<file path="src/rtl/gt_link_ctrl.sv">
// GT bring-up and link-supervision FSM in the init clock domain.
// Sequences full/RX-only GT resets with timeouts, bounded retries and link qualification.
module gt_link_ctrl #(
   parameter int unsigned RST_PULSE_CYCLES = 128,
   parameter int unsigned TX_TIMEOUT       = 2000000,
   parameter int unsigned RX_TIMEOUT       = 4000000,
   parameter int unsigned LINKUP_STABLE    = 1024,
   parameter int unsigned MAX_RX_RETRIES   = 4,
   parameter int unsigned RETRY_W          = 8
) (
   input  logic               init_clk,
   input  logic               rst,
   input  logic               tx_good,
   input  logic               rx_good,
   output logic               gt_reset_all,
   output logic               gt_rx_reset,
   output logic               link_up,
   output logic [RETRY_W-1:0] retry_cnt,
   output logic [2:0]         state_o
);

   localparam int unsigned TMax0    = (TX_TIMEOUT > RX_TIMEOUT) ? TX_TIMEOUT : RX_TIMEOUT;
   localparam int unsigned TMax     = (TMax0 > RST_PULSE_CYCLES) ? TMax0 : RST_PULSE_CYCLES;
   localparam int unsigned TimerW   = (TMax > 1) ? $clog2(TMax) : 1;
   localparam int unsigned StableW  = (LINKUP_STABLE > 1) ? $clog2(LINKUP_STABLE) : 1;
   localparam int unsigned RxRetryW = $clog2(MAX_RX_RETRIES + 1);

   typedef logic [TimerW-1:0]   timer_t;
   typedef logic [StableW-1:0]  stable_t;
   typedef logic [RxRetryW-1:0] rx_retry_t;

   localparam timer_t    RstLast     = timer_t'(RST_PULSE_CYCLES - 1);
   localparam timer_t    TxLast      = timer_t'(TX_TIMEOUT - 1);
   localparam timer_t    RxLast      = timer_t'(RX_TIMEOUT - 1);
   localparam stable_t   StableLast  = stable_t'(LINKUP_STABLE - 1);
   localparam rx_retry_t RxRetryLast = rx_retry_t'(MAX_RX_RETRIES - 1);

   typedef enum logic [2:0] {
      StRst    = 3'd0,
      StWaitTx = 3'd1,
      StWaitRx = 3'd2,
      StRxRst  = 3'd3,
      StUp     = 3'd4
   } state_e;

   state_e    state_q, state_d;
   timer_t    timer_q, timer_d;
   stable_t   stable_q, stable_d;
   rx_retry_t rx_retry_q, rx_retry_d;
   logic      retry_inc;

   always_comb begin
      state_d    = state_q;
      timer_d    = timer_q;
      stable_d   = stable_q;
      rx_retry_d = rx_retry_q;
      retry_inc  = 1'b0;
      case (state_q)
         StRst: begin
            if (timer_q == RstLast) begin
               state_d    = StWaitTx;
               timer_d    = '0;
               rx_retry_d = '0;
            end else begin
               timer_d = timer_q + 1'b1;
            end
         end
         StWaitTx: begin
            if (tx_good) begin
               state_d  = StWaitRx;
               timer_d  = '0;
               stable_d = '0;
            end else if (timer_q == TxLast) begin
               state_d   = StRst;
               timer_d   = '0;
               retry_inc = 1'b1;
            end else begin
               timer_d = timer_q + 1'b1;
            end
         end
         StWaitRx: begin
            if (!tx_good) begin
               state_d   = StRst;
               timer_d   = '0;
               retry_inc = 1'b1;
            end else if (rx_good && stable_q == StableLast) begin
               // Qualification beats a timeout expiring in the same cycle.
               state_d    = StUp;
               timer_d    = '0;
               rx_retry_d = '0;
            end else if (timer_q == RxLast) begin
               timer_d   = '0;
               retry_inc = 1'b1;
               if (rx_retry_q >= RxRetryLast) begin
                  state_d = StRst;
               end else begin
                  state_d    = StRxRst;
                  rx_retry_d = rx_retry_q + 1'b1;
               end
            end else begin
               timer_d  = timer_q + 1'b1;
               stable_d = rx_good ? stable_q + 1'b1 : '0;
            end
         end
         StRxRst: begin
            if (!tx_good) begin
               state_d   = StRst;
               timer_d   = '0;
               retry_inc = 1'b1;
            end else if (timer_q == RstLast) begin
               state_d  = StWaitRx;
               timer_d  = '0;
               stable_d = '0;
            end else begin
               timer_d = timer_q + 1'b1;
            end
         end
         StUp: begin
            if (!tx_good) begin
               state_d   = StRst;
               timer_d   = '0;
               retry_inc = 1'b1;
            end else if (!rx_good) begin
               state_d    = StRxRst;
               timer_d    = '0;
               rx_retry_d = rx_retry_t'(1);
               retry_inc  = 1'b1;
            end
         end
         default: begin
            state_d = StRst;
            timer_d = '0;
         end
      endcase
   end

   // Outputs decode the next state so they change together with state_q.
   always_ff @(posedge init_clk or posedge rst) begin
      if (rst) begin
         state_q      <= StRst;
         timer_q      <= '0;
         stable_q     <= '0;
         rx_retry_q   <= '0;
         gt_reset_all <= 1'b1;
         gt_rx_reset  <= 1'b0;
         link_up      <= 1'b0;
         retry_cnt    <= '0;
      end else begin
         state_q      <= state_d;
         timer_q      <= timer_d;
         stable_q     <= stable_d;
         rx_retry_q   <= rx_retry_d;
         gt_reset_all <= (state_d == StRst);
         gt_rx_reset  <= (state_d == StRxRst);
         link_up      <= (state_d == StUp);
         if (retry_inc && retry_cnt != '1) begin
            retry_cnt <= retry_cnt + 1'b1;
         end
      end
   end

   assign state_o = state_q;

endmodule

</file>
<file path="config.mk">
export PLATFORM = asap7
export DESIGN_NAME = gt_link_ctrl
export DESIGN_NICKNAME = d
export VERILOG_FILES = /design/src/rtl/gt_link_ctrl.sv
export SDC_FILE = /design/constraint.sdc
export NUM_CORES = 1
export LEC_CHECK = 0
export ABC_AREA = 1
export BUFFER_PORTS_ARGS = -buffer_cell BUFx2_ASAP7_75t_R
export CORE_AREA = 2 2 12.8 14
export CORNER = WC
export DETAILED_ROUTE_END_ITERATION = 12
export DIE_AREA = 0 0 14.8 16
export HOLD_SLACK_MARGIN = 6.0
export PLACE_DENSITY = 0.71
export SYNTH_ARGS = -nofsm -noshare
export SYNTH_HDL_FRONTEND = slang
export SYNTH_SLANG_ARGS = --single-unit
</file>
<file path="constraint.sdc">
# times in ps, capacitances in fF
create_clock -name init_clk -period 1260 [get_ports init_clk]
set_input_delay 63 -clock init_clk [delete_from_list [all_inputs] [get_ports init_clk]]
set_output_delay 63 -clock init_clk [all_outputs]
set_load 2 [all_outputs]
</file>
==> metrics.yaml, run 1 <==
fin_crit_ps: 586
insertion_delay_ps: 85
synth_cells: 437
holdWs_ps: 18.9
cts_setup_buffers: 0
n_fill_cell: 661
cts_buffers: 5
grt_pass1_vias: 3431
combPwrFrac_pct: 6.6
crit_fanout: 18
clkPwrFrac_pct: 39.9
grt_use_total_pct: 4.88
num_rows: 43
mostFrequentLayoutCell: "INVx1"
mostFrequentLayoutCells: "INVx1, OAI21x1, NAND2x1, DFFASRHQNx1, TIEHIx1"
synthDistinctLibCells: 32
synth_warnings: 1
grt_first_pass_wirelength_um: 1550
skew_ps: 6.58
avgSynthCellArea_um2: 0.127
drive_gt1_share_pct: 17.9
cp_common_cell: "INVx4"
worst_path_max_delay_cell: "DFFASRHQNx1"
dieWidth_um: 14.8
syn-cell-area_um2: 55.6
pin_count: 18
maxCapViolations: 0
p_seq_share_pct: 53.5
hold_class: "input pin to asynchronous set/reset pin"
reg2reg_depth: 9
cts_max_level: 2
crit_path_start_kind: "flop"
path_cells: "INVx4 > AND3x4 > AND3x1 > BUFx2 > INVx4 > NAND2x1 > OR2x2 > XNOR2x2 > AOI21x1"
vias_per_cell: 6.20
clockBufferDepth: 2
cts_resized: 0
cts_hold_buf: 0
drt-total-wl_um: 930
async_reset_ff_share_pct: 100
setup_tns_ps: 0
dr.pass1.iters: 2
syn_to_final_growth_pct: 9.28
cpPeakStageDelay_ps: 145
portBuffers: 17
clockRootBuffer: "BUFx4"
cts.clk_slew.worst_paths_ps: 42
tritoncts: "done"
worst_slew_pin_slew_ps: 197
drt_iter0_markers: 17
ys_seq_elements: 48
seq_area_frac_synth_pct: 32.7
slew_viol_final: 0
p_leak_nw: 700
rsz0062_at_grt: "no"
ant_nets: 0
dieArea_um2: 237
die_h_um: 16
nNetsFinal: 500
synth_ff_type: "DFFASRHQNx1"
cts.sinks: 48
fmax_mhz: 1710
place.gp.congestion: 0.544
wl_m2_um: 345
switching_share_pct: 30.2
wl_m3_um: 514
total_power_mw: 0.0449
highest_layer: "M5"
grt_max_degree: 30
initial_core_util_pct: 44.6
diodes: 0
ir_drop_mv: 0.556
critPathKind: "flop to flop"
coreArea_um2: 125
route.m4.wl_um: 51
hold_viol: 0
drc: 0
finalSetupViolations: 0
cp_data_required_time_ps: 1311
worstPathArrival_ps: 636
status: "finished clean"
wl_per_cell_um: 1.60
grt_overflow: 0
hpwl_um: 737
switching_power_mw: 0.0136
maxSlewHeadroom_pct: 38.4
setup.worst_path.end_class: "flop"
power_density_mw_per_mm2: 738
via_count: 3612
min_period_over_period_pct: 46.5
internal_power_mw: 0.0306
==> cells by family (layout without fill, tap and decap cells) <==
kind of cell    count (synthesis)  count (layout)  share of synthesized area (%)
compound gates                 93              93                           18.8
buf+inv                        89             102                           9.23
other cells                     1              48                         0.0786
xor+xnor                       23              23                           6.66
simple gates                  183             183                           32.5
flops                          48              48                           32.7
==> flip-flops by register name (all words and copies together) (netlist names) <==
register	cells
timer_q	22
stable_q	10
retry_cnt	8
rx_retry_q	3
state_o	2
gt_reset_all	1
gt_rx_reset	1
link_up	1
==> layout make-up <==
type | instances | area (µm²) | area share, %
clock inverter | 3 | 0.219 | 0.360
clock buffer | 5 | 0.510 | 0.840
tap | 86 | 2.51 | 4.13
inverter | 74 | 3.54 | 5.83
timing repair buffer | 20 | 1.46 | 2.40
sequential | 48 | 18.2 | 29.9
tie | 48 | 2.10 | 3.45
multi-input combinational | 299 | 32.3 | 53.1
==> metal layers <==
layer,global-route usage (%),vias to the layer above
M4,1.13,18
M5,1.20,0
M2,10.5,2026
M1,-,1445
M7,0,-
M6,0,0
M3,10.6,123
==> metrics by stage <==
step | instances | setup slack, ps | area (µm²) | utilization [%]
4_1_cts | 583 | 673 | 60.8 | 48.7
5_1_grt | 583 | 656 | 60.8 | 48.7
2_1_floorplan | 484 | 795 | 57.7 | -
6_report | 583 | 674 | 60.8 | 48.7
3_3_place_gp | 575 | 692 | 60.1 | 48.1
3_5_place_dp | 575 | 680 | 60.1 | 48.1
==> cell usage after synthesis, types with 5 or more instances <==
library cell,number,area share [%]
OR4x1,5,0.92
NAND3x1,12,3.5
DFFASRHQNx1,48,33
AO21x1,12,1.9
XOR2x2,18,5.2
INVx1,65,5.1
OAI21x1,63,13
OR3x1,13,2.0
AND3x1,16,2.5
AOI21x1,16,3.4
NOR2x1,39,6.1
NOR3x1,6,1.7
AND2x2,14,2.2
NAND2x1,62,9.8
==> worst max-delay path: cells and delay by family (launching register included) <==
family | cells | cell delay, ps
AO/OA/AOI/OAI | 1 | 19
buffers and inverters | 3 | 171
XOR/XNOR | 1 | 56
AND/OR/NAND/NOR | 4 | 157
flip-flops | 1 | 145
==> power by group through the flow <==
stage | sequential (mW) | combinational [mW] | clock, mW
6_report | 0.0240 | 0.00295 | 0.0179
3_5_place_dp | 0.0248 | 0.00293 | 0
2_1_floorplan | 0.0249 | 0.00256 | 0
4_1_cts | 0.0240 | 0.00293 | 0.0187
5_1_grt | 0.0240 | 0.00315 | 0.0196
3_3_place_gp | 0.0248 | 0.00292 | 0
==> worst paths after layout <==
check                      slack [ps]          start       endpoint
max reg2reg                       674        link_up     timer_q[4]
max                               674        link_up     timer_q[4]
max in group asynchronous        1036            rst   gt_reset_all
min in group init_clk              49        rx_good    stable_q[0]
min                                19            rst    timer_q[21]
min reg2reg                        84  rx_retry_q[2]  rx_retry_q[2]
No activity file was read; power rests on OpenSTA's default activity.
==> inputs of run 2 (changes only) <==
--- a/config.mk
+++ b/config.mk
@@ -12,7 +12,7 @@
 export DETAILED_ROUTE_END_ITERATION = 12
 export DIE_AREA = 0 0 14.8 16
 export HOLD_SLACK_MARGIN = 6.0
-export PLACE_DENSITY = 0.71
+export PLACE_DENSITY = 0.74
 export SYNTH_ARGS = -nofsm -noshare
 export SYNTH_HDL_FRONTEND = slang
 export SYNTH_SLANG_ARGS = --single-unit
==> constraint.sdc (replaced) <==
# times in ps, capacitances in fF
create_clock -name init_clk -period 480 [get_ports init_clk]
set_input_delay 24 -clock init_clk [delete_from_list [all_inputs] [get_ports init_clk]]
set_output_delay 24 -clock init_clk [all_outputs]
set_load 2 [all_outputs]
==> metrics.yaml, run 2 (synthesized netlist as in run 1, its figures left out) <==
drive_gt1_share_pct: 25.2  # was 17.9%
slew_viol_final: 0  # unchanged
hold_viol: 0  # unchanged
regMostFlops: "timer_q"  # unchanged
insertion_delay_ps: 85  # about the same
hold_class: "input pin to flop"  # was input pin to asynchronous set/reset pin
mostFrequentLayoutCell: "INVx1"  # unchanged
grt_use_total_pct: 5.07  # was 4.88%
multi_input_area_um2: 32.4  # was 32.3 µm²
num_rows: 43  # unchanged
fin_crit_ps: 465  # was 586 ps
worst_slew_pin_slew_ps: 141  # was 197 ps
p_leak_nw: 812  # was 700 nW
largest_reg_flops: 22  # unchanged
use_m2_pct: 11.7  # was 10.5%
crit_fanout: 5  # was 18
dp_cells: 606  # was 575
crit_path_start_kind: "flop"  # unchanged
cp_common_cell: "NOR2x1"  # was INVx4
nNetsFinal: 547  # was 500
grt_first_pass_wirelength_um: 1630  # was 1550 µm
worst_path_max_delay_cell: "DFFASRHQNx1"  # unchanged
finalSetupViolations: 0  # unchanged
n_fill_cell: 675  # was 661
die_h_um: 16  # unchanged
cts_max_level: 2  # unchanged
drt_iter0_markers: 74  # was 17
ir_drop_mv: 1.50  # was 0.556 mV
wl_per_cell_um: 1.55  # was 1.60 µm
grt_pass1_vias: 3636  # was 3431
clockBufferDepth: 2  # unchanged
min_period_over_period_pct: 96.9  # was 46.5%
tritoncts: "done"  # unchanged
diodes: 0  # unchanged
power_density_mw_per_mm2: 1950  # was 738 mW/mm²
cts.clk_slew.worst_paths_ps: 41  # was 42 ps
total_power_mw: 0.126  # was 0.0449 mW
mostFrequentLayoutCells: "INVx1, OAI21x1, NAND2x1, BUFx2"  # was INVx1, OAI21x1, NAND2x1, DFFASRHQNx1, TIEHIx1
rsz0062_at_grt: "yes"  # was no
place.gp.congestion: 0.559  # was 0.544
dieArea_um2: 237  # unchanged
portBuffers: 17  # unchanged
largest_registers: "timer_q (22), stable_q (10), retry_cnt (8)"  # unchanged
grt_util_m3_pct: 10.5  # was 10.6%
cpPeakStageDelay_ps: 120  # was 145 ps
skew_ps: 6.45  # was 6.58 ps
cp_data_required_time_ps: 538  # was 1311 ps
clockRootBuffer: "BUFx4"  # unchanged
grt_max_degree: 29  # was 30
busiest_layer: "M2"  # was M3
drt-total-wl_um: 978  # was 930 µm
fmax_mhz: 2150  # was 1710 MHz
cts_buffers: 5  # unchanged
critPathKind: "flop to flop"  # unchanged
setup.worst_path.end_class: "flop"  # unchanged
coreArea_um2: 125  # unchanged
dr.pass1.iters: 2  # unchanged
maxSlewHeadroom_pct: 55.9  # was 38.4%
initial_core_util_pct: 44.6  # unchanged
worstPathArrival_ps: 523  # was 636 ps
maxCapViolations: 0  # unchanged
grt_overflow: 0  # unchanged
cts.sinks: 48  # unchanged
drc: 0  # unchanged
via_count: 3841  # was 3612
status: "finished clean"  # unchanged
instances_no_fill: 630  # was 583
ant_nets: 0  # unchanged
grt_use_m4_pct: 1.10  # was 1.13%
syn_to_final_growth_pct: 16.5  # was 9.28%
path_cells: "BUFx3 > INVx1 > NOR2x1 > NAND2x1 > NOR2x1 > NAND3x1 > NOR3x1 > NOR2x1 > AOI21x1 > XOR2x2"  # was INVx4 > AND3x4 > AND3x1 > BUFx2 > INVx4 > NAND2x1 > OR2x2 > XNOR2x2 > AOI21x1
pin_count: 18  # unchanged
regArea_um2: 18.2  # unchanged
vias_per_cell: 6.10  # was 6.20
dieWidth_um: 14.8  # unchanged
hpwl_um: 773  # was 737 µm
[run 2: cell types whose count changed in the layout (fill, tap and decap cells not counted), sizes merged]
cell / before / now
BUF: 25 / 74
INV: 77 / 75
[run 2: report_power, final]
group / total [mW] / switching, mW / internal (mW)
Combinational: 0.00727 / 0.00550 / 0.00109
Clock: 0.0561 / 0.0297 / 0.0264
Sequential: 0.0629 / 0.0000916 / 0.0627
Total: 0.126 / 0.0353 / 0.0902
[run 2: worst max-delay path, delay by kind of cell (launching register included)]
| family | cells | cell delay [ps] |
|---|---|---|
| flops | 1 | 120 |
| xor+xnor | 1 | 55 |
| compound gates | 1 | 26 |
| simple gates | 6 | 170 |
| buf+inv | 2 | 66 |
[run 2: what timing repair did]
item | 4_1_cts | 5_1_grt
endpoints found under the setup margin | 0 | 25
setup buffers | 0 | 14
resized for setup | 0 | 3
hold buffers | 2 | 0
hold endpoints to repair | 20 | 0
[run 2: routing by layer]
layer	vias up	part of all wire, %	routed length, µm
M1	1539	-	-
M4	22	5.0	49
M5	0	2.0	20
M3	137	53	521
M7	-	0	0
M2	2143	39	386
M6	0	0	0
[run 2: through the flow]
step	instance area, µm²	setup slack, ps	util [%]	setup TNS (ps)	hold slack (ps)
finish	64.8	14.7	51.9	0	8.94
global route	64.8	-2.02	51.9	-2.02	11.2
global placement	62.4	20.7	50.0	0	64.9
floorplan	57.7	14.7	-	0	63.9
detailed placement	62.4	13.0	50.0	0	66.5
CTS	63.5	7.52	50.9	0	9.91
[run 2: area by class of cell]
class	count	area share (%)
multi-input combinational	299	50.0
tie	48	3.24
clock inverter	1	0.112
tap	86	3.87
clock buffer	7	1.33
sequential	48	28.1
inverter	74	5.47
timing repair buffer	67	7.92
[run 2: path summary, 6_finish.rpt]
check | cells after the start | slack, ps | start | to
min in group asynchronous | 4 | 17 | rst | retry_cnt[1]
max in group asynchronous | 5 | 311 | rst | timer_q[19]
hold reg to reg | 1 | 80 | rx_retry_q[2] | rx_retry_q[2]
setup / recovery | 10 | 15 | timer_q[11] | retry_cnt[5]
setup reg to reg | 10 | 15 | timer_q[11] | retry_cnt[5]
hold / removal | 4 | 9 | rx_good | stable_q[0]
==> inputs of run 3 (changes only) <==
--- a/config.mk
+++ b/config.mk
@@ -6,13 +6,13 @@
 export NUM_CORES = 1
 export LEC_CHECK = 0
 export ABC_AREA = 1
-export BUFFER_PORTS_ARGS = -buffer_cell BUFx2_ASAP7_75t_R
 export CORE_AREA = 2 2 12.8 14
 export CORNER = WC
 export DETAILED_ROUTE_END_ITERATION = 12
 export DIE_AREA = 0 0 14.8 16
+export DONT_BUFFER_PORTS = 1
 export HOLD_SLACK_MARGIN = 6.0
-export PLACE_DENSITY = 0.74
+export PLACE_DENSITY = 0.72
 export SYNTH_ARGS = -nofsm -noshare
 export SYNTH_HDL_FRONTEND = slang
 export SYNTH_SLANG_ARGS = --single-unit
==> constraint.sdc (replaced) <==
# times in ps, capacitances in fF
create_clock -name init_clk -period 390 [get_ports init_clk]
set_input_delay 19.5 -clock init_clk [delete_from_list [all_inputs] [get_ports init_clk]]
set_output_delay 19.5 -clock init_clk [all_outputs]
set_load 2 [all_outputs]
==> metrics.yaml, run 3 (synthesized netlist as in run 1, its figures left out) <==
place.gp.congestion: 0.565  # was 0.559
p_leak_nw: 1080  # was 812 nW
clockRootBuffer: "BUFx4"  # unchanged
status: "finished, violations left"  # was finished clean
worst_slew_pin_slew_ps: 150  # was 141 ps
dieArea_um2: 237  # unchanged
num_rows: 43  # unchanged
worst_slack_ps: -41.0  # was 14.7 ps
grt_first_pass_wirelength_um: 1860  # was 1630 µm
clockBufferDepth: 2  # unchanged
cp_data_required_time_ps: 447  # was 538 ps
hold_class: "input pin to flop"  # unchanged
ant_nets: 0  # unchanged
rsz0062_at_grt: "yes"  # unchanged
grt_overflow: 0  # unchanged
drt_iter0_markers: 66  # was 74
maxCapViolations: 0  # unchanged
pin_count: 18  # unchanged
fin_crit_ps: 431  # was 465 ps
r2r_end: "retry_cnt[2]"  # was retry_cnt[5]
cts.sinks: 48  # unchanged
crit_fanout: 4  # was 5
slew_viol_final: 0  # unchanged
drive_gt1_share_pct: 40.0  # was 25.2%
insertion_delay_ps: 85  # about the same
p_seq_share_pct: 49.8  # about the same
regMostFlops: "timer_q"  # unchanged
holdPathEnd: "state_o[1]"  # was stable_q[0]
cts.clk_slew.worst_paths_ps: 40  # was 41 ps
total_power_mw: 0.155  # was 0.126 mW
holdWs_ps: -25.8  # was 8.94 ps
mostFrequentLayoutCell: "BUFx2"  # was INVx1
dieWidth_um: 14.8  # unchanged
cts_max_level: 2  # unchanged
largest_registers: "timer_q (22), stable_q (10), retry_cnt (8)"  # unchanged
hpwl_um: 866  # was 773 µm
hold_viol: 31  # was 0
via_count: 4185  # was 3841
min_period_over_period_pct: 111  # was 96.9%
largest_reg_flops: 22  # unchanged
switching_power_mw: 0.0429  # was 0.0353 mW
ir_drop_mv: 1.60  # was 1.50 mV
power_density_mw_per_mm2: 2100  # was 1950 mW/mm²
combPwrFrac_pct: 5.8  # about the same
nNetsFinal: 636  # was 547
skew_ps: 5.24  # was 6.45 ps
initial_core_util_pct: 44.6  # unchanged
crit_path_start_kind: "flop"  # unchanged
grt_use_total_pct: 5.86  # was 5.07%
place_area_um2: 68.8  # was 62.4 µm²
reg2reg_depth: 10  # unchanged
drc: 0  # unchanged
grt_max_degree: 27  # was 29
instances_no_fill: 719  # was 630
coreArea_um2: 125  # unchanged
violations: "hold timing, setup timing"
clkPwrFrac_pct: 44.4  # was 44.5%
internal_power_mw: 0.111  # was 0.0902 mW
finalSetupViolations: 45  # was 0
reg2reg_from: "timer_q[21]"  # was timer_q[11]
fmax_mhz: 2320  # was 2150 MHz
grt_pass1_vias: 4053  # was 3636
dr.pass1.iters: 3  # was 2
cts_hold_buf: 8  # was 2
hold_start: "tx_good"  # was rx_good
cts_buffers: 5  # unchanged
tritoncts: "done"  # unchanged
die_h_um: 16  # unchanged
vias_per_cell: 5.82  # was 6.10
diodes: 0  # unchanged
r2r_setup_slack_ps: -41  # was 15 ps
syn_to_final_growth_pct: 33.0  # was 16.5%
maxSlewHeadroom_pct: 53.2  # was 55.9%
wl_per_cell_um: 1.51  # was 1.55 µm
mostFrequentLayoutCells: "BUFx2, OAI21x1, NAND2x1, INVx1"  # was INVx1, OAI21x1, NAND2x1, BUFx2
drt-total-wl_um: 1090  # was 978 µm
critPathKind: "flop to flop"  # unchanged
setup.worst_path.end_class: "flop"  # unchanged
switching_share_pct: 27.6  # was 28.0%
finalInstanceArea_um2: 74.0  # was 64.8 µm²
portBuffers: 0  # was 17
dp_cells: 683  # was 606
worstPathArrival_ps: 488  # was 523 ps
hold_depth: 3  # was 4
run 3: cell types whose count changed in the layout (fill, tap and decap cells not counted), moves of 4 or more:
cell / change
BUFx2: +57
BUFx3: +19
NAND2x2: +6
BUFx6f: +10
AND3x1: -4
INVx2: +10
NAND2x1: -6
INVx1: -11
run 3: worst max-delay path by stage:
stage / startpoint / endpoint / depth (start not counted) / slack, ps
after global routing: timer_q[21] / retry_cnt[2] / 10 / -60
after floorplan: timer_q[13] / stable_q[4] / 12 / -67
final: timer_q[21] / retry_cnt[2] / 10 / -41
after global placement: timer_q[5] / retry_cnt[0] / 9 / -39
after CTS: timer_q[5] / retry_cnt[0] / 9 / -47
after detailed placement: timer_q[5] / retry_cnt[1] / 10 / -47
run 3: layer usage:
metal  vias up  wire length [µm]  global-route usage (%)
M7           -                 0                       0
M3         147               616                    13.2
M2        2303               392                    12.4
M4          18                64                    1.18
M1        1717                 -                       -
M5           0                15                    1.13
M6           0                 0                       0
run 3: per-stage QoR:
stage	util, %	TNS, ps	worst slack [ps]	hold slack, ps
after detailed placement	55.2	-1670	-46.5	37.5
after global routing	59.3	-2295	-59.6	-30.5
after global placement	55.2	-1406	-38.7	37.1
after floorplan	-	-2429	-67.1	59.4
after CTS	58.2	-1473	-46.8	-29.3
final	59.3	-1471	-41.0	-25.8
run 3: power by group through the flow:
stage	logic (mW)	clock network, mW	registers, mW
4_1_cts	0.00886	0.0701	0.0773
3_3_place_gp	0.00770	0	0.0799
6_report	0.00900	0.0689	0.0773
3_5_place_dp	0.00776	0	0.0799
5_1_grt	0.00964	0.0736	0.0773
2_1_floorplan	0.00695	0	0.0801
run 3: layout make-up:
class | count | area [µm²]
timing repair buffer | 155 | 12.8
clock buffer | 7 | 0.860
tie | 48 | 2.10
sequential | 48 | 18.2
tap | 86 | 2.51
inverter | 74 | 3.72
multi-input combinational | 300 | 33.7
clock inverter | 1 | 0.0729
fill | 633 | 50.8
run 3: worst max-delay path, stage by stage (launching register included):
cell and delay, ps:
DFFASRHQNx1 101, BUFx2 48, NOR2x1 34, NAND3x2 21, NOR2x1 19, NAND3x1 19
OAI21x1 31, NOR2x1 32, AOI21x1 49, NAND2x1 27, NAND2x1 22
run 3: timing repair:
action	in CTS	in global routing
hold endpoints to repair	63	35
endpoints found under the setup margin	47	48
cloned	3	0
setup buffers	9	8
gates resized for setup	36	17
pin swaps	15	24
